File: src/rtl/uart_cmd_pkg.sv
// Shared constants and types for the framed UART command parser:
// letter/command map, terminators, echo bytes, error codes and FSM states.
package uart_cmd_pkg;

   localparam logic [7:0] LETTER_U = 8'h55;
   localparam logic [7:0] LETTER_D = 8'h44;
   localparam logic [7:0] LETTER_R = 8'h52;
   localparam logic [7:0] LETTER_L = 8'h4C;
   localparam logic [7:0] LETTER_C = 8'h43;
   localparam logic [7:0] LETTER_O = 8'h4F;
   localparam logic [7:0] LETTER_Z = 8'h5A;
   localparam logic [7:0] LETTER_M = 8'h4D;

   localparam logic [2:0] CMD_U = 3'd0;
   localparam logic [2:0] CMD_D = 3'd1;
   localparam logic [2:0] CMD_R = 3'd2;
   localparam logic [2:0] CMD_L = 3'd3;
   localparam logic [2:0] CMD_C = 3'd4;
   localparam logic [2:0] CMD_O = 3'd5;
   localparam logic [2:0] CMD_Z = 3'd6;
   localparam logic [2:0] CMD_M = 3'd7;

   localparam logic [7:0] TERM_CR   = 8'h0D;
   localparam logic [7:0] TERM_LF   = 8'h0A;
   localparam logic [7:0] ECHO_ACK  = 8'h06;
   localparam logic [7:0] ECHO_NAK  = 8'h15;
   // Clearing bit 5 folds lower-case ASCII letters onto upper case.
   localparam logic [7:0] CASE_MASK = 8'hDF;

   typedef enum logic [1:0] {
      ERR_NONE    = 2'd0,
      ERR_BYTE    = 2'd1,
      ERR_RANGE   = 2'd2,
      ERR_TIMEOUT = 2'd3
   } err_code_e;

   typedef enum logic [1:0] {
      ST_IDLE    = 2'd0,
      ST_ARG     = 2'd1,
`ifdef UART_CMD_ECHO_EN
      ST_DISCARD = 2'd2,
      ST_ECHO    = 2'd3
`else
      ST_DISCARD = 2'd2
`endif
   } parse_state_e;

   // Returns {hit, command index} for a received byte.
   function automatic logic [3:0] letter_lookup(input logic [7:0] b);
      logic [3:0] r;
      r = 4'b0000;
      case (b & CASE_MASK)
         LETTER_U: r = {1'b1, CMD_U};
         LETTER_D: r = {1'b1, CMD_D};
         LETTER_R: r = {1'b1, CMD_R};
         LETTER_L: r = {1'b1, CMD_L};
         LETTER_C: r = {1'b1, CMD_C};
         LETTER_O: r = {1'b1, CMD_O};
         LETTER_Z: r = {1'b1, CMD_Z};
         LETTER_M: r = {1'b1, CMD_M};
         default:  r = 4'b0000;
      endcase
      return r;
   endfunction

endpackage

File: src/rtl/uart_cmd_pulse_stretch.sv
// Holds the one-hot command pulse and its argument for PULSE_LEN cycles.
// A load while a pulse is active replaces bit and argument and restarts the count.
module uart_cmd_pulse_stretch #(
   parameter int PULSE_LEN = 1,
   parameter int ARG_W     = 8
) (
   input  logic             clk,
   input  logic             reset_n,
   input  logic             load,
   input  logic [2:0]       load_idx,
   input  logic [ARG_W-1:0] load_arg,
   output logic [7:0]       cmd_pulse,
   output logic [ARG_W-1:0] cmd_arg
);

   localparam logic [7:0] LEN_V = 8'(PULSE_LEN);

   logic [7:0] cnt_q;

   always_ff @(posedge clk or negedge reset_n) begin
      if (!reset_n) begin
         cmd_pulse <= 8'h00;
         cmd_arg   <= '0;
         cnt_q     <= 8'd0;
      end else if (load) begin
         cmd_pulse <= 8'h01 << load_idx;
         cmd_arg   <= load_arg;
         cnt_q     <= LEN_V;
      end else if (cnt_q != 8'd0) begin
         cnt_q <= cnt_q - 8'd1;
         if (cnt_q == 8'd1) begin
            cmd_pulse <= 8'h00;
         end
      end
   end

endmodule

File: src/rtl/uart_cmd_parser.sv
// Framed UART command parser: LETTER [DIGITS] TERM -> stretched one-hot pulse,
// sticky mode register, error reporting. UART_CMD_ECHO_EN adds ACK/NAK echo.
module uart_cmd_parser
   import uart_cmd_pkg::*;
#(
   parameter int PULSE_LEN   = 1,
   parameter int ARG_W       = 8,
   parameter int MAX_DIGITS  = 3,
   parameter int TIMEOUT_CYC = 1000000,
   parameter int NUM_MODES   = 3
) (
   input  logic                         clk,
   input  logic                         reset_n,
   input  logic [7:0]                   rx_data,
   input  logic                         rx_done,
   output logic [7:0]                   cmd_pulse,
   output logic [ARG_W-1:0]             cmd_arg,
   output logic [$clog2(NUM_MODES)-1:0] mode_q,
   output logic                         mode_change,
   output logic                         err,
   output logic [1:0]                   err_code,
   output logic [7:0]                   tx_data,
   output logic                         tx_start,
   input  logic                         tx_busy,
   output parse_state_e                 state_dbg
);

   localparam int MODE_W = $clog2(NUM_MODES);
   localparam int ACC_W  = ARG_W + 4;
   localparam int DIG_W  = $clog2(MAX_DIGITS + 1);
   localparam int TCNT_W = $clog2(TIMEOUT_CYC + 1);
   localparam logic [ACC_W-1:0]  NUM_MODES_V = ACC_W'(NUM_MODES);
   localparam logic [DIG_W-1:0]  MAX_DIG_V   = DIG_W'(MAX_DIGITS);
   localparam logic [TCNT_W-1:0] TMO_LAST    = TCNT_W'(TIMEOUT_CYC - 1);

`ifdef UART_CMD_ECHO_EN
   localparam parse_state_e ST_AFTER = ST_ECHO;
   logic tx_go;
`else
   localparam parse_state_e ST_AFTER = ST_IDLE;
`endif

   // Handshakes: rx_done is a one-cycle strobe qualifying rx_data with no
   // backpressure; tx_start is a one-cycle request issued only when tx_busy=0.

   parse_state_e     state_q, state_d;
   logic [ARG_W-1:0] acc_q, acc_d;
   logic [DIG_W-1:0] ndig_q, ndig_d;
   logic [2:0]       idx_q, idx_d;
   logic [TCNT_W-1:0] tcnt_q;
   logic             exec_load, mode_wr, err_fire, nak_d;
   err_code_e        err_code_d;

   logic             is_term, is_digit, in_frame, tmo;
   logic [3:0]       lookup;
   logic [ACC_W-1:0] acc_wide, acc_next;

   assign is_term  = (rx_data == TERM_CR) || (rx_data == TERM_LF);
   assign is_digit = (rx_data >= 8'h30) && (rx_data <= 8'h39);
   assign lookup   = letter_lookup(rx_data);
   assign acc_wide = {4'd0, acc_q};
   // acc*10 + d as shifts; ARG_W+4 bits cannot wrap for any ARG_W-bit acc.
   assign acc_next = (acc_wide << 3) + (acc_wide << 1) + {{ARG_W{1'b0}}, rx_data[3:0]};
   assign in_frame = (state_q == ST_ARG) || (state_q == ST_DISCARD);
   assign tmo      = in_frame && !rx_done && (tcnt_q == TMO_LAST);
   assign state_dbg = state_q;

   always_comb begin
      state_d    = state_q;
      acc_d      = acc_q;
      ndig_d     = ndig_q;
      idx_d      = idx_q;
      exec_load  = 1'b0;
      mode_wr    = 1'b0;
      err_fire   = 1'b0;
      err_code_d = ERR_NONE;
      nak_d      = 1'b0;
`ifdef UART_CMD_ECHO_EN
      tx_go      = 1'b0;
`endif
      case (state_q)
         ST_IDLE: begin
            if (rx_done && !is_term) begin
               if (lookup[3]) begin
                  idx_d   = lookup[2:0];
                  acc_d   = '0;
                  ndig_d  = '0;
                  state_d = ST_ARG;
               end else begin
                  err_fire   = 1'b1;
                  err_code_d = ERR_BYTE;
                  nak_d      = 1'b1;
                  state_d    = ST_AFTER;
               end
            end
         end
         ST_ARG: begin
            if (rx_done) begin
               if (is_term) begin
                  state_d = ST_AFTER;
                  if (idx_q == CMD_M) begin
                     if (acc_wide < NUM_MODES_V) begin
                        mode_wr = 1'b1;
                     end else begin
                        err_fire   = 1'b1;
                        err_code_d = ERR_RANGE;
                        nak_d      = 1'b1;
                     end
                  end else begin
                     exec_load = 1'b1;
                  end
               end else if (is_digit) begin
                  if ((ndig_q == MAX_DIG_V) || (acc_next[ACC_W-1:ARG_W] != '0)) begin
                     err_fire   = 1'b1;
                     err_code_d = ERR_RANGE;
                     state_d    = ST_DISCARD;
                  end else begin
                     acc_d  = acc_next[ARG_W-1:0];
                     ndig_d = ndig_q + DIG_W'(1);
                  end
               end else begin
                  err_fire   = 1'b1;
                  err_code_d = ERR_BYTE;
                  state_d    = ST_DISCARD;
               end
            end else if (tmo) begin
               err_fire   = 1'b1;
               err_code_d = ERR_TIMEOUT;
               nak_d      = 1'b1;
               state_d    = ST_AFTER;
            end
         end
         ST_DISCARD: begin
            // The error was already reported when discarding began.
            if (rx_done) begin
               if (is_term) begin
                  nak_d   = 1'b1;
                  state_d = ST_AFTER;
               end
            end else if (tmo) begin
               err_fire   = 1'b1;
               err_code_d = ERR_TIMEOUT;
               nak_d      = 1'b1;
               state_d    = ST_AFTER;
            end
         end
`ifdef UART_CMD_ECHO_EN
         ST_ECHO: begin
            if (rx_done) begin
               err_fire   = 1'b1;
               err_code_d = ERR_BYTE;
            end
            if (!tx_busy) begin
               tx_go   = 1'b1;
               state_d = ST_IDLE;
            end
         end
`endif
         default: state_d = ST_IDLE;
      endcase
   end

   always_ff @(posedge clk or negedge reset_n) begin
      if (!reset_n) begin
         state_q     <= ST_IDLE;
         acc_q       <= '0;
         ndig_q      <= '0;
         idx_q       <= 3'd0;
         tcnt_q      <= '0;
         mode_q      <= '0;
         mode_change <= 1'b0;
         err         <= 1'b0;
         err_code    <= 2'd0;
      end else begin
         state_q     <= state_d;
         acc_q       <= acc_d;
         ndig_q      <= ndig_d;
         idx_q       <= idx_d;
         if (!in_frame || rx_done || tmo) begin
            tcnt_q <= '0;
         end else begin
            tcnt_q <= tcnt_q + TCNT_W'(1);
         end
         mode_change <= mode_wr;
         if (mode_wr) begin
            mode_q <= acc_q[MODE_W-1:0];
         end
         err         <= err_fire;
         err_code    <= err_code_d;
      end
   end

   uart_cmd_pulse_stretch #(
      .PULSE_LEN (PULSE_LEN),
      .ARG_W     (ARG_W)
   ) u_stretch (
      .clk       (clk),
      .reset_n   (reset_n),
      .load      (exec_load),
      .load_idx  (idx_q),
      .load_arg  (acc_q),
      .cmd_pulse (cmd_pulse),
      .cmd_arg   (cmd_arg)
   );

`ifdef UART_CMD_ECHO_EN
   logic nak_q;

   always_ff @(posedge clk or negedge reset_n) begin
      if (!reset_n) begin
         nak_q    <= 1'b0;
         tx_start <= 1'b0;
         tx_data  <= 8'h00;
      end else begin
         if (state_q != ST_ECHO) begin
            nak_q <= nak_d;
         end
         tx_start <= tx_go;
         tx_data  <= tx_go ? (nak_q ? ECHO_NAK : ECHO_ACK) : 8'h00;
      end
   end
`else
   logic unused_echo;
   assign unused_echo = nak_d ^ tx_busy;
   assign tx_start    = 1'b0;
   assign tx_data     = 8'h00;
`endif

endmodule

File: config.mk
export PLATFORM = asap7
export DESIGN_NAME = uart_cmd_parser
export DESIGN_NICKNAME = d
export VERILOG_FILES = /design/src/rtl/uart_cmd_pkg.sv /design/src/rtl/uart_cmd_pulse_stretch.sv /design/src/rtl/uart_cmd_parser.sv
export SDC_FILE = /design/constraint.sdc
export NUM_CORES = 1
export LEC_CHECK = 0
export BUFFER_PORTS_ARGS = -buffer_cell BUFx2_ASAP7_75t_R
export CAP_MARGIN = 25
export CORE_MARGIN = 1.2
export CORE_UTILIZATION = 35
export CORNER = BC
export DETAILED_ROUTE_END_ITERATION = 8
export SYNTH_ARGS = -nofsm -noshare
export SYNTH_HDL_FRONTEND = slang
export SYNTH_SLANG_ARGS = --single-unit
File: constraint.sdc
# times in ps, capacitances in fF
create_clock -name clk -period 1000 [get_ports clk]
set_clock_uncertainty 15 [all_clocks]
set_input_delay 300 -clock clk [delete_from_list [all_inputs] [get_ports clk]]
set_output_delay 300 -clock clk [all_outputs]
set_load 2 [all_outputs]
; ---- Word-level counts from Yosys, hierarchy flattened
; Index checks and enable logic that the tools add are counted.
[word_totals]
output_inout_bits = 33
word_cells = 129
regBits = 65
in_bits = 12
[classes]
n_shift = 1
mux = 62
eq_ne = 24
n_lt_le_gt_ge = 3
reduce_logical = 22
addsub = 5
[ops]
columns = cell, n
row1 = 8-bit 2-to-1 mux, 11
row2 = "7-bit by 6-bit == test with 1-bit output, second input constant", 8
row3 = 2-bit 2-to-1 mux, 22
row4 = 4-bit case mux with 8 select lines, 1
row5 = 1-bit 2-to-1 mux, 22
row6 = "20-bit by 1-bit adder with 20-bit output, second input constant", 1
row7 = "20-bit == test, second input constant", 1
row8 = 20-bit 2-to-1 mux, 1
row9 = "8-bit by 4-bit == test with 1-bit output, second input constant", 2
row10 = 8-bit case mux with 2 select lines, 1
row11 = 11-bit by 9-bit adder with 12-bit output, 1
row12 = 12-bit by 4-bit adder with 12-bit output, 1
row13 = "2-bit != test, second input constant", 6
row14 = 2-bit case mux with 3 select lines, 2
row15 = "8-bit by 1-bit == test with 1-bit output, second input constant", 1
row16 = "8-bit by 6-bit greater-or-equal comparator with 1-bit output, second input constant", 1
row17 = "8-bit by 6-bit <= comparator with 1-bit output, second input constant", 1
row18 = "8-bit by 2-bit < comparator with 1-bit output, second input constant", 1
row19 = 8-bit nonzero test, 1
row20 = "1-bit by 3-bit left shift with 8-bit output, first input constant", 1
row21 = "8-bit by 1-bit subtractor with 8-bit output, second input constant", 1
row22 = 7-bit AND reduction, 1
row23 = 3-bit AND reduction, 2
row24 = 2-bit nonzero test, 3
row25 = 14 further kinds, 24

; ---- Logic depth before layout (Yosys ltp)
; Gate-level depths: netlist of run 1.
[logic_depth]
ltp_word = 9
ltp_mapped = 14
mapped_depth_nobuf = 12

; ---- Cells and area by module
; From an unflattened synthesis of run 1, not the netlist that was laid out.
[unflattened]
cells_unflattened = 466
hier_area_um2 = 62.446
[by_module_without_submodules]
columns = mod, cells_each, area_each_um2, seq_area_each_um2, instances
row1 = uart_cmd_parser, 345, 45.096, 15.542, 1
row2 = uart_cmd_pulse_stretch, 121, 17.350, 9.098, 1

; ---- Worst setup path after synthesis of run 1
; Ideal clock, no wire load.
[synth_timing]
path_kind = in2reg
start = input rx_data[3]
end = register acc_q[0]
required_ps = 970.2
arrival_time_ps = 626.2
path_buffers = 1
setup_time_ps = 14.8
cell_stages = 13
setup_slack_ps = 344.0
cell_sequence = INVx1 > FAx1 > AND3x1 > FAx1 > NOR2x1 > AO22x1 > AO22x1 > AO32x1 > OA211x2 > AND4x1 > BUFx2 > NOR2x1 > AO21x1
[synth_via]
elab_chain_len = 6
elab_cells_between_ends = 26
classes_between = add/sub (1) / order compare (2) / eq/ne (15) / mux (1) / reduce/logical (7)
[synth_rtl]
columns = element, line_no
row1 = from (decl), uart_cmd_parser.sv:14  ; input logic [7:0] rx_data,
row2 = "parallel branches: the longest is 5 deep, another holds 12-bit by 4-bit adder with 12-bit output", n/a
row3 = 7-bit AND reduction (no source line) *, n/a
row4 = to (signal assigned), uart_cmd_parser.sv:166  ; acc_q <= '0;
row5 = to (signal assigned), uart_cmd_parser.sv:176  ; acc_q <= acc_d;
row6 = to (decl), uart_cmd_parser.sv:47  ; logic [ARG_W-1:0] acc_q, acc_d;
; Mark *: on every way between the ends.
; A chain may end at the register's enable or synchronous reset.

; ---- Worst setup path after layout of run 1
[layout_timing]
start = input rx_data[3]
end = register ndig_q[1]
[layout_via]
elab_chain_len = 6
elab_cells_between_ends = 26
classes_between = add/sub (1) / order compare (2) / eq/ne (15) / mux (1) / reduce/logical (7)
[layout_rtl]
columns = element, line_no
row1 = "parallel branches: the longest is 5 deep, another holds 12-bit by 4-bit adder with 12-bit output", n/a
row2 = 7-bit AND reduction (no source line) *, n/a
row3 = to (signal assigned), uart_cmd_parser.sv:177  ; ndig_q <= ndig_d;
row4 = to (decl), uart_cmd_parser.sv:48  ; logic [DIG_W-1:0] ndig_q, ndig_d;
; Marks and branches as above.

==> run summary, run 1 <==
The period utilization came out at 66.73%. Setup repair after global routing left no endpoint under its margin. The number of buffers inserted to repair setup after CTS came out at 0. After detailed routing, the number of remaining DRC violations is 0.

The final route contains 4,134 vias. The wire length on M2 is 447 um. The time the final worst path needs with I/O delays and setup came out at 667.3 ps. The normalized max-slew margin is 25.10%. The internal power of the cells totals 143.8 uW. The number of routed nets with antenna violations came out at 0. After clock tree synthesis, the flow added hold-fix buffers numbering 0. The CTS sink count is 64. The dominant cell by count in the synthesized netlist is DFFASRHQNx1_ASAP7_75t_R. The number of vias per cell after detailed routing came out at 6.700. The source-to-sink clock delay at the later pin of the worst-skew pair came out at 46 ps. The number of buffers added by the clock tree synthesis step is 9.

The number of placed I/O pins came out at 45. The post-layout net count came out at 533. The highest net fanout along the worst path is 10. By count the netlist is led by DFFASRHQNx1_ASAP7_75t_R, INVx1_ASAP7_75t_R, NAND2x1_ASAP7_75t_R, BUFx2_ASAP7_75t_R, AO21x1_ASAP7_75t_R. The congestion estimate from routability-driven global placement came to 0.5737. After synthesis, the share of flip-flops with an asynchronous set or reset is 100.0%. STA classifies the critical path endpoint as a flip-flop. The maximum clock path buffer count is 2. The number of iterations in the first detailed-routing pass came out at 4.

The synthesized netlist cell count came out at 429. The number of antenna diodes in the final layout is 0. The share of total power dissipated in the clock network is 32.0%. The uppermost signal routing layer after detailed routing is M5. The run finished with clean final reports.

The effective utilization at floorplan is 35.78%. The sequential cell area fraction in the yosys report is 41.75%. In this run the biggest area consumer among cell types represents 41.75% of the synthesized area. Detailed placement finished with a half-perimeter wire length of 797.3 um. The total wire length after detailed routing came out at 1082 um. The post-synthesis instance area is 58.12 um2. Of the cells placed in the final design, the portion with a size suffix greater than 1 is 25.43%.

The final setup slack of the worst path is 332.7 ps. The power per cell area came out at 3381 mW/mm2. The post-CTS clock slew at the launch and capture registers of the worst setup and hold paths came out at 16 ps. The worst-margin pin slew came out at 239.7 ps. Across the run, the number of max-cap violations was 0. The total congestion overflow is 0. The TritonCTS clock tree is done. The total of cells resized after clock tree synthesis came out at 0. The leakage dissipation is 0.03420 uW. The utilization after layout is 40.71%.

In the detailed route, the total length drawn on M3 is 501 um. The core outline area came out at 162.4 um2. The area added between synthesis and finish came out at 13.77%. The die is 15.29 um tall. The number of buffers inserted by port buffering came out at 33. The die footprint came out at 233.6 um2.

For this design the total switching power over the nets is 79.74 uW. Global routing used 5.840% of the available tracks across all layers. The net switching share of the total power came out at 35.67%.

The first global-routing pass estimated 1761 um of wire. The cell accounting for the most synthesized area is DFFASRHQNx1_ASAP7_75t_R. The peak supply drop is 0.0008374 V.

The routed length on M4 came out at 102 um. For this run, the leading register cell type out of synthesis is DFFASRHQNx1_ASAP7_75t_R. The initial DRC count came out at 159. Measured along the x axis, the die boundary spans 15.29 um. Before CTS, the worst setup slack after placement is 285.9 ps. In this run, synthesis produced a sequential element count of 64. The number of global-route vias before repair came out at 3,712. The final number of hold-violating endpoints was 0. The part of the power in registers is 41.7%. The number of slew-limit violations in the final report is 0. Averaged over all synthesized cells, the footprint is 0.1355 um2.

The largest net degree at the start of global routing came out at 65. The number of different library cells in the post-synthesis netlist came out at 39. After routing, the total negative slack on setup checks comes to 0 ps. The worst endpoint data arrival time came out at 682 ps. The routed length per placed instance came out at 1.754 um. The highest achievable clock rate came out at 1499 MHz. Setup violations remaining at the end of the flow were counted as 0.

Yosys attributes the largest share of cell area to DFFASRHQNx1_ASAP7_75t_R, NAND2x1_ASAP7_75t_R, INVx1_ASAP7_75t_R. The worst hold margin is 23.39 ps. The total number of placement rows is 47. Combinational logic is responsible for 26.3% of the overall power. For this run, the number of Yosys warnings is 1. The count of H-tree levels built during CTS came out at 3.

The required time of the worst setup path came out at 1015 ps. By startpoint and endpoint, the worst setup path is classified as input pin to flip-flop. The type of origin of the critical path is an input pin.

CTS placed an instance of BUFx4_ASAP7_75t_R at the clock tree root. The overall power consumption came out at 223.5 uW. The tightest min-delay check is of the flip-flop to flip-flop type.
final cells by class:
| type | count | area (um2) |
|---|---|---|
| Multi-Input combinational cell | 278 | 29.25 |
| Tie cell | 74 | 3.237 |
| Sequential cell | 64 | 24.26 |
| Inverter | 58 | 2.537 |
| Tap cell | 94 | 2.741 |
| Clock buffer | 14 | 1.545 |
| Clock inverter | 2 | 0.1458 |
| Fill cell | 850 | 96.29 |
| Timing Repair Buffer | 33 | 2.406 |
flip-flops by register name, summed over array words and instances, names as in the netlist:
register,cells
u_stretch.cmd_arg,8
mode_q,2
state_dbg,2
err,1
u_stretch.cmd_pulse,7
tcnt_q,20
idx_q,3
ndig_q,2
u_stretch.cnt_q,8
err_code,2
mode_change,1
acc_q,8
layer usage:
layer  global-route usage (%)  vias up
M1                          -     1539
M2                      13.87     2323
M3                      11.11      238
M4                      1.814       34
M5                      1.803        0
M6                          0        0
M7                          0        -
worst max-delay path: stages:
cell,delay [ps]
BUFx2_ASAP7_75t_R,15
INVx1_ASAP7_75t_R,18
FAx1_ASAP7_75t_R,72
AND3x1_ASAP7_75t_R,28
FAx1_ASAP7_75t_R,32
NOR2x1_ASAP7_75t_R,16
AO22x1_ASAP7_75t_R,22
AO22x1_ASAP7_75t_R,26
NAND3x1_ASAP7_75t_R,14
OA211x2_ASAP7_75t_R,28
AND4x1_ASAP7_75t_R,45
NOR2x1_ASAP7_75t_R,44
OAI22x1_ASAP7_75t_R,19
placed cells by master, fill, tap and decap left out, types with 2 or more instances in the layout:
| master | count |
|---|---|
| AND2x2_ASAP7_75t_R | 18 |
| AND3x1_ASAP7_75t_R | 22 |
| AND4x1_ASAP7_75t_R | 18 |
| AND5x1_ASAP7_75t_R | 4 |
| AO21x1_ASAP7_75t_R | 24 |
| AO22x1_ASAP7_75t_R | 5 |
| AO32x1_ASAP7_75t_R | 7 |
| AOI21x1_ASAP7_75t_R | 5 |
| BUFx2_ASAP7_75t_R | 36 |
| BUFx4_ASAP7_75t_R | 9 |
| DFFASRHQNx1_ASAP7_75t_R | 64 |
| FAx1_ASAP7_75t_R | 3 |
| INVx1_ASAP7_75t_R | 58 |
| INVx3_ASAP7_75t_R | 2 |
| NAND2x1_ASAP7_75t_R | 40 |
| NAND3x1_ASAP7_75t_R | 2 |
| NOR2x1_ASAP7_75t_R | 20 |
| OA211x2_ASAP7_75t_R | 7 |
| OA21x2_ASAP7_75t_R | 19 |
| OAI21x1_ASAP7_75t_R | 12 |
| OAI22x1_ASAP7_75t_R | 2 |
| OR2x2_ASAP7_75t_R | 9 |
| OR3x1_ASAP7_75t_R | 19 |
| OR3x4_ASAP7_75t_R | 3 |
| OR4x1_ASAP7_75t_R | 4 |
| OR5x1_ASAP7_75t_R | 5 |
| TIEHIx1_ASAP7_75t_R | 64 |
| TIELOx1_ASAP7_75t_R | 10 |
| XNOR2x2_ASAP7_75t_R | 9 |
| XOR2x2_ASAP7_75t_R | 11 |
worst paths after layout:
path | startpoint | endpoint | slack (ps) | depth (start not counted)
max in group asynchronous | reset_n | acc_q[4]$_DFFE_PN0P_ | 645 | 1
min in group asynchronous | reset_n | u_stretch.cnt_q[4]$_DFFE_PN0P_ | 270 | 1
min | u_stretch.cmd_pulse[1]$_DFFE_PN0P_ | u_stretch.cmd_pulse[1]$_DFFE_PN0P_ | 23 | 1
max reg2reg | acc_q[2]$_DFFE_PN0P_ | acc_q[4]$_DFFE_PN0P_ | 546 | 11
max | rx_data[3] | ndig_q[1]$_DFFE_PN0P_ | 333 | 13
min reg2reg | u_stretch.cmd_pulse[1]$_DFFE_PN0P_ | u_stretch.cmd_pulse[1]$_DFFE_PN0P_ | 23 | 1
power by group through the flow:
stage	clock [uW]	sequential [uW]	combinational [uW]
floorplan	0	87.6	57.6
global placement	0	94.6	58.3
detailed placement	0	94.8	58.7
CTS	72.9	93.0	58.8
global route	75.7	93.9	61.9
finish	71.5	93.2	58.9
kinds of logic (layout without fill, tap and decap cells):
group,count (synthesis),in the layout,share of synthesized area [%]
AOI/OAI and AO/OA,85,85,16.23
xor gates and xnor gates,21,21,5.820
adders and majority gates,4,4,1.279
buffers and inverters,85,107,7.777
DFF,64,64,41.75
other,2,74,0.1505
and+or+nand+nor,168,168,26.99
metrics by stage:
stage               area (um2)  instances
floorplan                61.27        501
global placement         64.43        601
detailed placement       64.43        601
CTS                      66.12        617
global route             66.12        617
finish                   66.12        617
No activity file was read; power rests on OpenSTA's default activity.
==> run 2: changes to the inputs <==
ABC_AREA = 1   (was unset)
clock period = 570 ps   (was 1000 ps; I/O delays follow)
==> run 2 against run 1 <==
- synthesized cell count up 20%
- worst hold slack better by 1.1 ps
- critical path depth grew 3
- design area rose by 13%
- utilization down 0.40 points
- sequential share of layout area down 4.2 points
- die area increased by 12%
- area after synthesis grew 14%
- first-iteration DRC count fell by 18%
- routed wire length increased by 8.8%
- largest power group unchanged
==> run summary, run 2 <==
The required time of the worst setup path was 588 ps (-427 ps). The highest achievable clock rate came out at 1986 MHz. The worst slack after detailed placement came out at 20.70 ps (-265.2 ps). The number of buffers added by the clock tree synthesis step came out at 9 (unchanged). TritonCTS built the clock tree.

The leakage dissipation came out at 0.03922 uW (+15%). The highest net fanout along the worst path came out at 7 (-3). The peak supply drop came to 0.001408 V (+68%).

The post-synthesis register bit count is 64 (unchanged). The number of routed nets with antenna violations is 0 (unchanged). Setup repair after global routing left no endpoint under its margin.

STA classifies the critical path endpoint as a flip-flop. The share of final-layout standard cells stronger than drive strength 1 came to 22.44% (-3.0 points). The largest total area in the synthesized netlist belongs to DFFASRHQNx1_ASAP7_75t_R. Ranked by total cell area, the synthesized netlist is headed by DFFASRHQNx1_ASAP7_75t_R, NOR2x1_ASAP7_75t_R, INVx1_ASAP7_75t_R. The count of H-tree levels built during CTS is 3 (unchanged).

The overall power consumption came to 345.8 uW (+55%). The hold buffer count at cts is 0 (unchanged). The global placement routability congestion was 0.5424 (-5.5%). The maximum clock path buffer count is 2 (unchanged). INVx1_ASAP7_75t_R is the most common cell in the netlist.

The routed length per placed instance is 1.646 um (-6.1%). The worst-margin pin slew came out at 232.6 ps (-7.097 ps). The total of cells resized after clock tree synthesis was 0 (unchanged).

The number of global-route vias before repair came out at 4,266 (+15%). The share of the synthesized area in the top cell type was 36.52% (-5.2 points). The total number of vias came to 4,435 (+7.3%).

The core outline area is 185.2 um2 (+14%). STA classifies the critical path startpoint as an input pin. Leaving out fill and tap cells, the most frequent cell in the layout is INVx1_ASAP7_75t_R. The antenna diode count is 0 (unchanged).

The number of different library cells in the post-synthesis netlist is 40 (+2.6%). Leaving out fill and tap cells, the most frequent cells in the layout are INVx1_ASAP7_75t_R, DFFASRHQNx1_ASAP7_75t_R, TIEHIx1_ASAP7_75t_R. The HPWL after detailed placement came out at 930.1 um (+17%).

The source-to-sink clock delay at the later pin of the worst-skew pair came to 47 ps (about the same). The die width came to 16.18 um (+5.8%). The CTS sink count is 64 (unchanged). The number of buffers inserted to repair setup after CTS is 0 (unchanged). The synthesized netlist cell count is 513 (+20%). The signal on the critical path passes through BUFx2 > INVx2 > FAx1 > INVx1 > NOR2x1 > FAx1 > INVx1 > MAJx2 > OAI21x1 > OAI21x1 > XOR2x2 > NAND3x1 > AOI21x1 > BUFx6f > NAND3x2 > NAND2x2.

The die outline height came out at 16.18 um (+5.8%). The final sum of negative setup slack is 0 ps (unchanged). The largest net degree at the start of global routing came out at 65 (unchanged). The final setup slack of the worst path is 66.49 ps (-266.2 ps). The post-layout net count came to 625 (+17%).

The worst endpoint data arrival time is 521 ps (-161 ps). The initial DRC count is 130 (-18%). The total number of placement rows came out at 50 (+6.4%). The area added between synthesis and finish came out at 12.38%. The number of vias per cell after detailed routing is 6.203 (-7.4%). The time the final worst path needs with I/O delays and setup came out at 503.5 ps. The start-to-end type of the worst setup path is input pin to flip-flop. The number of iterations in the first detailed-routing pass is 3 (-1).

More flip-flops sit in one register than any other, and that register is tcnt_q. The wire length of the first global-routing pass is 1975 um (+12%). The fraction of registers with async set or reset after synthesis is 100.0% (unchanged). The sequential cell area fraction in the yosys report came out at 36.52% (-5.2 points). The number of buffers inserted by port buffering is 33 (unchanged). The number of slew-limit violations in the final report came out at 0 (unchanged). The setup-violating endpoint count in the final report is 0 (unchanged). The total wire length after detailed routing is 1177 um (+8.8%). The commonest cells after synthesis are INVx1_ASAP7_75t_R, DFFASRHQNx1_ASAP7_75t_R, NOR2x1_ASAP7_75t_R, NAND2x1_ASAP7_75t_R, AND3x1_ASAP7_75t_R. Among all flip-flop cells after synthesis, the most frequent one is DFFASRHQNx1_ASAP7_75t_R. The min-delay analysis places its worst path in the category flip-flop to flip-flop. The post-synthesis instance area is 66.43 um2 (+14%). The total routing usage reported by global routing is 5.683% (-0.16 points). The power per cell area is 4632 mW/mm2 (+37%). The number of placed I/O pins came out at 45 (unchanged).

The die footprint came to 261.7 um2 (+12%). The delay of the slowest cell on the worst path is 79 ps (+7 ps). The total congestion overflow came to 0 (unchanged).

The effective utilization at floorplan came to 35.87% (+0.090 points). The DRC violation count after routing is 0 (unchanged). For this design, the slowest cell found on the critical path is FAx1_ASAP7_75t_R. The tree is rooted in a BUFx4_ASAP7_75t_R. Of the available clock period, the critical path in the final layout requires 88.33%.

The normalized max-slew margin came to 27.32% (+2.2 points). The post-CTS clock slew at the launch and capture registers of the worst setup and hold paths is 16 ps (about the same). The total number of yosys warnings came out at 1 (unchanged). The final number of hold-violating endpoints came out at 0 (unchanged). The max-cap violation count came out at 0 (unchanged).

The number of flip-flops in the largest register is 20 (unchanged). The run finished with clean final reports. The mean instance size in the synthesized netlist was 0.1295 um2 (-4.4%).
run 2: cell count changes in the layout (fill, tap and decap cells not counted), sizes merged, moves of 9 or more:
cell   delta
NOR2     +37
OAI21    +11
INV      +49
NAND3    +10
AOI21    +10
OR3      -22
AND3     +16
NAND2    +13
AND4      -9
run 2: metal layers:
layer  up-vias  GRT usage, %  wire length (um)
M7           -             0                 0
M6           0             0                 0
M5           0         1.873                40
M4          37         1.251                62
M3         171         11.91               599
M2        2497         12.59               474
M1        1730             -                 -
run 2: layout make-up:
type	count	area (um2)
clock buffers	12	1.443
clock inverters	4	0.3208
fillers	942	110.5
inverters	105	4.666
multi-input cells	319	34.99
flip-flops and latches	64	24.26
well taps	100	2.916
tie cells	74	3.237
repair buffers	37	2.814
run 2: through the flow:
| stage | instances | hold WS, ps | utilization (%) | cell area [um2] |
|---|---|---|---|---|
| after floorplan | 585 | 21.00 | - | 69.58 |
| after global placement | 699 | 22.47 | 39.36 | 72.89 |
| after detailed placement | 699 | 23.88 | 39.36 | 72.89 |
| after CTS | 715 | 24.04 | 40.32 | 74.65 |
| after global routing | 715 | 25.59 | 40.32 | 74.65 |
| final | 715 | 24.50 | 40.32 | 74.65 |
run 2: path summary, 6_finish.rpt:
path                                                startpoint                        endpoint  slack [ps]  cells past startpoint
max in group asynchronous                              reset_n  u_stretch.cnt_q[0]$_DFFE_PN0P_         341                      1
worst max register to register            acc_q[0]$_DFFE_PN0P_            acc_q[5]$_DFFE_PN0P_         144                     14
worst min register to register  u_stretch.cnt_q[7]$_DFFE_PN0P_  u_stretch.cnt_q[7]$_DFFE_PN0P_          25                      1
min in group asynchronous                              reset_n            tcnt_q[12]$_DFF_PN0_         145                      1
worst min-delay path            u_stretch.cnt_q[7]$_DFFE_PN0P_  u_stretch.cnt_q[7]$_DFFE_PN0P_          25                      1
worst max-delay path                                rx_data[3]            acc_q[4]$_DFFE_PN0P_          66                     16
run 2: power breakdown:
group	switching [uW]	internal (uW)	total, uW
registers	13.2	128	141
clock network	64.5	65.0	129
logic	44.2	30.8	75.0
run 2: cells by family after synthesis:
group | Yosys count | share of synthesized area [%]
XOR/XNOR | 14 | 3.490
buffers and inverters | 128 | 10.67
AND/OR/NAND/NOR | 205 | 32.53
other | 2 | 0.1317
flip-flops | 64 | 36.52
adder cells (fa/ha/maj) | 4 | 1.119
AO/OA/AOI/OAI | 96 | 15.54
run 2: worst max-delay path: cells and delay by family:
kind	cells	cell delay, ps
AOI/OAI and AO/OA	3	43
xor gates and xnor gates	1	27
adders and majority gates	3	124
buffers and inverters	5	93
and+or+nand+nor	4	54
==> run 3: changes to the inputs <==
PLACE_DENSITY = 0.59   (was unset)
SLEW_MARGIN = 20   (was unset)
==> run 3 against run 2 <==
- sequential power hardly changed
- die area unchanged
- power rose by 2.1%
- cell count is 0.14% lower
- maximum frequency down 0.66%
- worst hold slack lost 1.4 ps
- utilization about the same
- via count up 0.14%
- sequential cell count did not move
- global-route usage is 0.080 points higher
- clock power rose by 6%
- clock-buffer cell count fell by 1
- critical endpoint unchanged
==> run summary, run 3 (synthesis gave the netlist of run 2 again) <==
The global placement routability congestion is 0.5456 (+0.59%). The worst endpoint data arrival time is 524 ps (+3 ps). The DRC violation count after routing is 0 (unchanged). The clock group share of total power came out at 38.8% (+1.4 points).

The overall power consumption was 353.1 uW (+2.1%). The utilization after layout is 40.33% (about the same). The register with the most flip-flops in the final layout is tcnt_q.

The final number of hold-violating endpoints is 0 (unchanged). The number of flip-flops in the largest register came out at 20 (unchanged). The antenna diode count is 0 (unchanged). The hold buffer count at cts is 0 (unchanged).

The post-layout net count is 624 (-0.16%). The peak supply drop came out at 0.001245 V (-12%). The highest net fanout along the worst path came out at 10 (+3).

The die footprint came out at 261.7 um2 (unchanged). The setup-violating endpoint count in the final report came to 0 (unchanged). The total congestion overflow came out at 0 (unchanged). The internal reg-to-reg setup slack came out at 142 ps (-2 ps). The switching power is 127.6 uW (+4.7%). The share of final-layout standard cells stronger than drive strength 1 is 22.31% (-0.13 points). The core outline area came to 185.2 um2 (unchanged). The number of buffers inserted by port buffering is 33 (unchanged). The worst setup path is launched from an input pin. The number of vias per cell after detailed routing was 6.220 (+0.28%). The worst-margin pin slew came to 229.5 ps (-3.089 ps). The initial DRC count is 72 (-45%).

The wire length of the first global-routing pass came out at 1983 um (+0.41%). The instance area at placement came out at 72.86 um2 (about the same). The die width came out at 16.18 um (unchanged). The largest net degree at the start of global routing came to 65 (unchanged).

The normalized max-slew margin is 28.29% (+0.97 points). The max-cap violation count came out at 0 (unchanged). The master cell of the clock root buffer is BUFx4_ASAP7_75t_R. The length in cells of the worst reg-to-reg path came out at 14 (unchanged). The run finished with clean final reports.

The total number of placement rows came out at 50 (unchanged). The die outline height came to 16.18 um (unchanged). The HPWL after detailed placement came out at 937.2 um (+0.76%). The count of H-tree levels built during CTS came out at 3 (unchanged). The logic gate share of total power came out at 21.3% (-0.4 points). The worst hold margin is 23.12 ps (-1.382 ps). The number of buffers added by the clock tree synthesis step came to 9 (unchanged). The worst hold-check path type is flip-flop to flip-flop. The number of buffers inserted to repair setup after CTS was 0 (unchanged). The routed length per placed instance was 1.685 um (+2.4%). The cell count of the worst hold path is 1 (unchanged).

The effective utilization at floorplan came out at 35.87% (unchanged). The number of iterations in the first detailed-routing pass is 3 (unchanged). The area of all placed cells without fillers is 74.68 um2 (about the same). The post-CTS clock slew at the launch and capture registers of the worst setup and hold paths came out at 17 ps (about the same). The net switching share of the total power is 36.12% (+0.89 points).

The number of routed nets with antenna violations came to 0 (unchanged). The total of cells resized after clock tree synthesis is 0 (unchanged). The time the final worst path needs with I/O delays and setup came out at 506.8 ps (+3.327 ps). The number of placed I/O pins is 45 (unchanged). The highest achievable clock rate came out at 1973 MHz (-0.66%). The total routing usage reported by global routing is 5.762% (+0.080 points). Setup repair after global routing left no endpoint under its margin. The leading cell type in the layout, fill and taps excluded is INVx1_ASAP7_75t_R. The period utilization is 88.92% (+0.58 points).

The required time of the worst setup path is 588 ps (about the same). The leakage dissipation is 0.03937 uW (+0.39%). The maximum clock path buffer count came to 2 (unchanged). The CTS sink count came out at 64 (unchanged). The library cells used most frequently in the layout, excluding fill and tap cells, are INVx1_ASAP7_75t_R, DFFASRHQNx1_ASAP7_75t_R, TIEHIx1_ASAP7_75t_R. The final sum of negative setup slack is 0 ps (unchanged). The part of the power in registers was 39.9% (-1.0 points). The number of slew-limit violations in the final report came out at 0 (unchanged). The total number of vias came to 4,441 (+0.14%).

The internal cell power is 225.5 uW (+0.72%). The area added between synthesis and finish is 12.42% (about the same). The critical path capture point type is a flip-flop. TritonCTS built the clock tree. The number of global-route vias before repair is 4,283 (+0.40%). The source-to-sink clock delay at the later pin of the worst-skew pair came out at 47 ps (about the same). The start-to-end type of the worst setup path is input pin to flip-flop.

The total wire length after detailed routing is 1203 um (+2.2%). The power per cell area came out at 4729 mW/mm2 (+2.1%).
## run 3: cell types whose count changed in the layout (fill, tap and decap cells not counted), sizes merged
cell  before  now
BUF       49   47
INV      109  110
## run 3: cell type report
type | count | area [um2]
clock buffers | 11 | 1.385
clock inverters | 5 | 0.4374
fillers | 982 | 110.5
inverters | 105 | 4.666
multi-input cells | 319 | 34.99
flip-flops and latches | 64 | 24.26
well taps | 100 | 2.916
tie cells | 74 | 3.237
repair buffers | 36 | 2.785
## run 3: stage by stage
| step | std cells | setup slack [ps] |
|---|---|---|
| 2_1_floorplan | 585 | 63.65 |
| 3_3_place_gp | 698 | 17.77 |
| 3_5_place_dp | 698 | 15.10 |
| 4_1_cts | 714 | 65.04 |
| 5_1_grt | 714 | 50.49 |
| 6_report | 714 | 63.17 |
## run 3: metal layers
metal | global-route usage [%] | wire length [um]
M4 | 1.161 | 68
M5 | 1.950 | 37
M7 | 0 | 0
M3 | 12.03 | 611
M2 | 12.87 | 486
M6 | 0 | 0
## run 3: worst paths after layout
kind                                           startpoint                               end
min in group asynchronous                         reset_n  u_stretch.cmd_arg[0]$_DFFE_PN0P_
max in group asynchronous                         reset_n              tcnt_q[10]$_DFF_PN0_
min                        u_stretch.cnt_q[7]$_DFFE_PN0P_    u_stretch.cnt_q[7]$_DFFE_PN0P_
max reg2reg                          acc_q[0]$_DFFE_PN0P_              acc_q[4]$_DFFE_PN0P_
max                                            rx_data[3]              acc_q[4]$_DFFE_PN0P_
min reg2reg                u_stretch.cnt_q[7]$_DFFE_PN0P_    u_stretch.cnt_q[7]$_DFFE_PN0P_
## run 3: power groups by stage
stage	clock network (uW)	logic (uW)	registers (uW)
after floorplan	0	67.9	142
after global placement	0	74.0	144
after detailed placement	0	75.2	145
after CTS	139	75.3	141
after global routing	145	79.7	142
final	137	75.1	141
## run 3: critical path, cell delays in order
cell	delay, ps
BUFx2_ASAP7_75t_R	14
INVx2_ASAP7_75t_R	13
FAx1_ASAP7_75t_R	79
INVx1_ASAP7_75t_R	23
NOR2x1_ASAP7_75t_R	20
FAx1_ASAP7_75t_R	19
INVx1_ASAP7_75t_R	20
MAJx2_ASAP7_75t_R	26
OAI21x1_ASAP7_75t_R	15
OAI21x1_ASAP7_75t_R	12
XOR2x2_ASAP7_75t_R	27
NOR3x1_ASAP7_75t_R	15
AOI21x1_ASAP7_75t_R	19
BUFx6f_ASAP7_75t_R	22
OAI21x1_ASAP7_75t_R	12
NAND2x2_ASAP7_75t_R	12
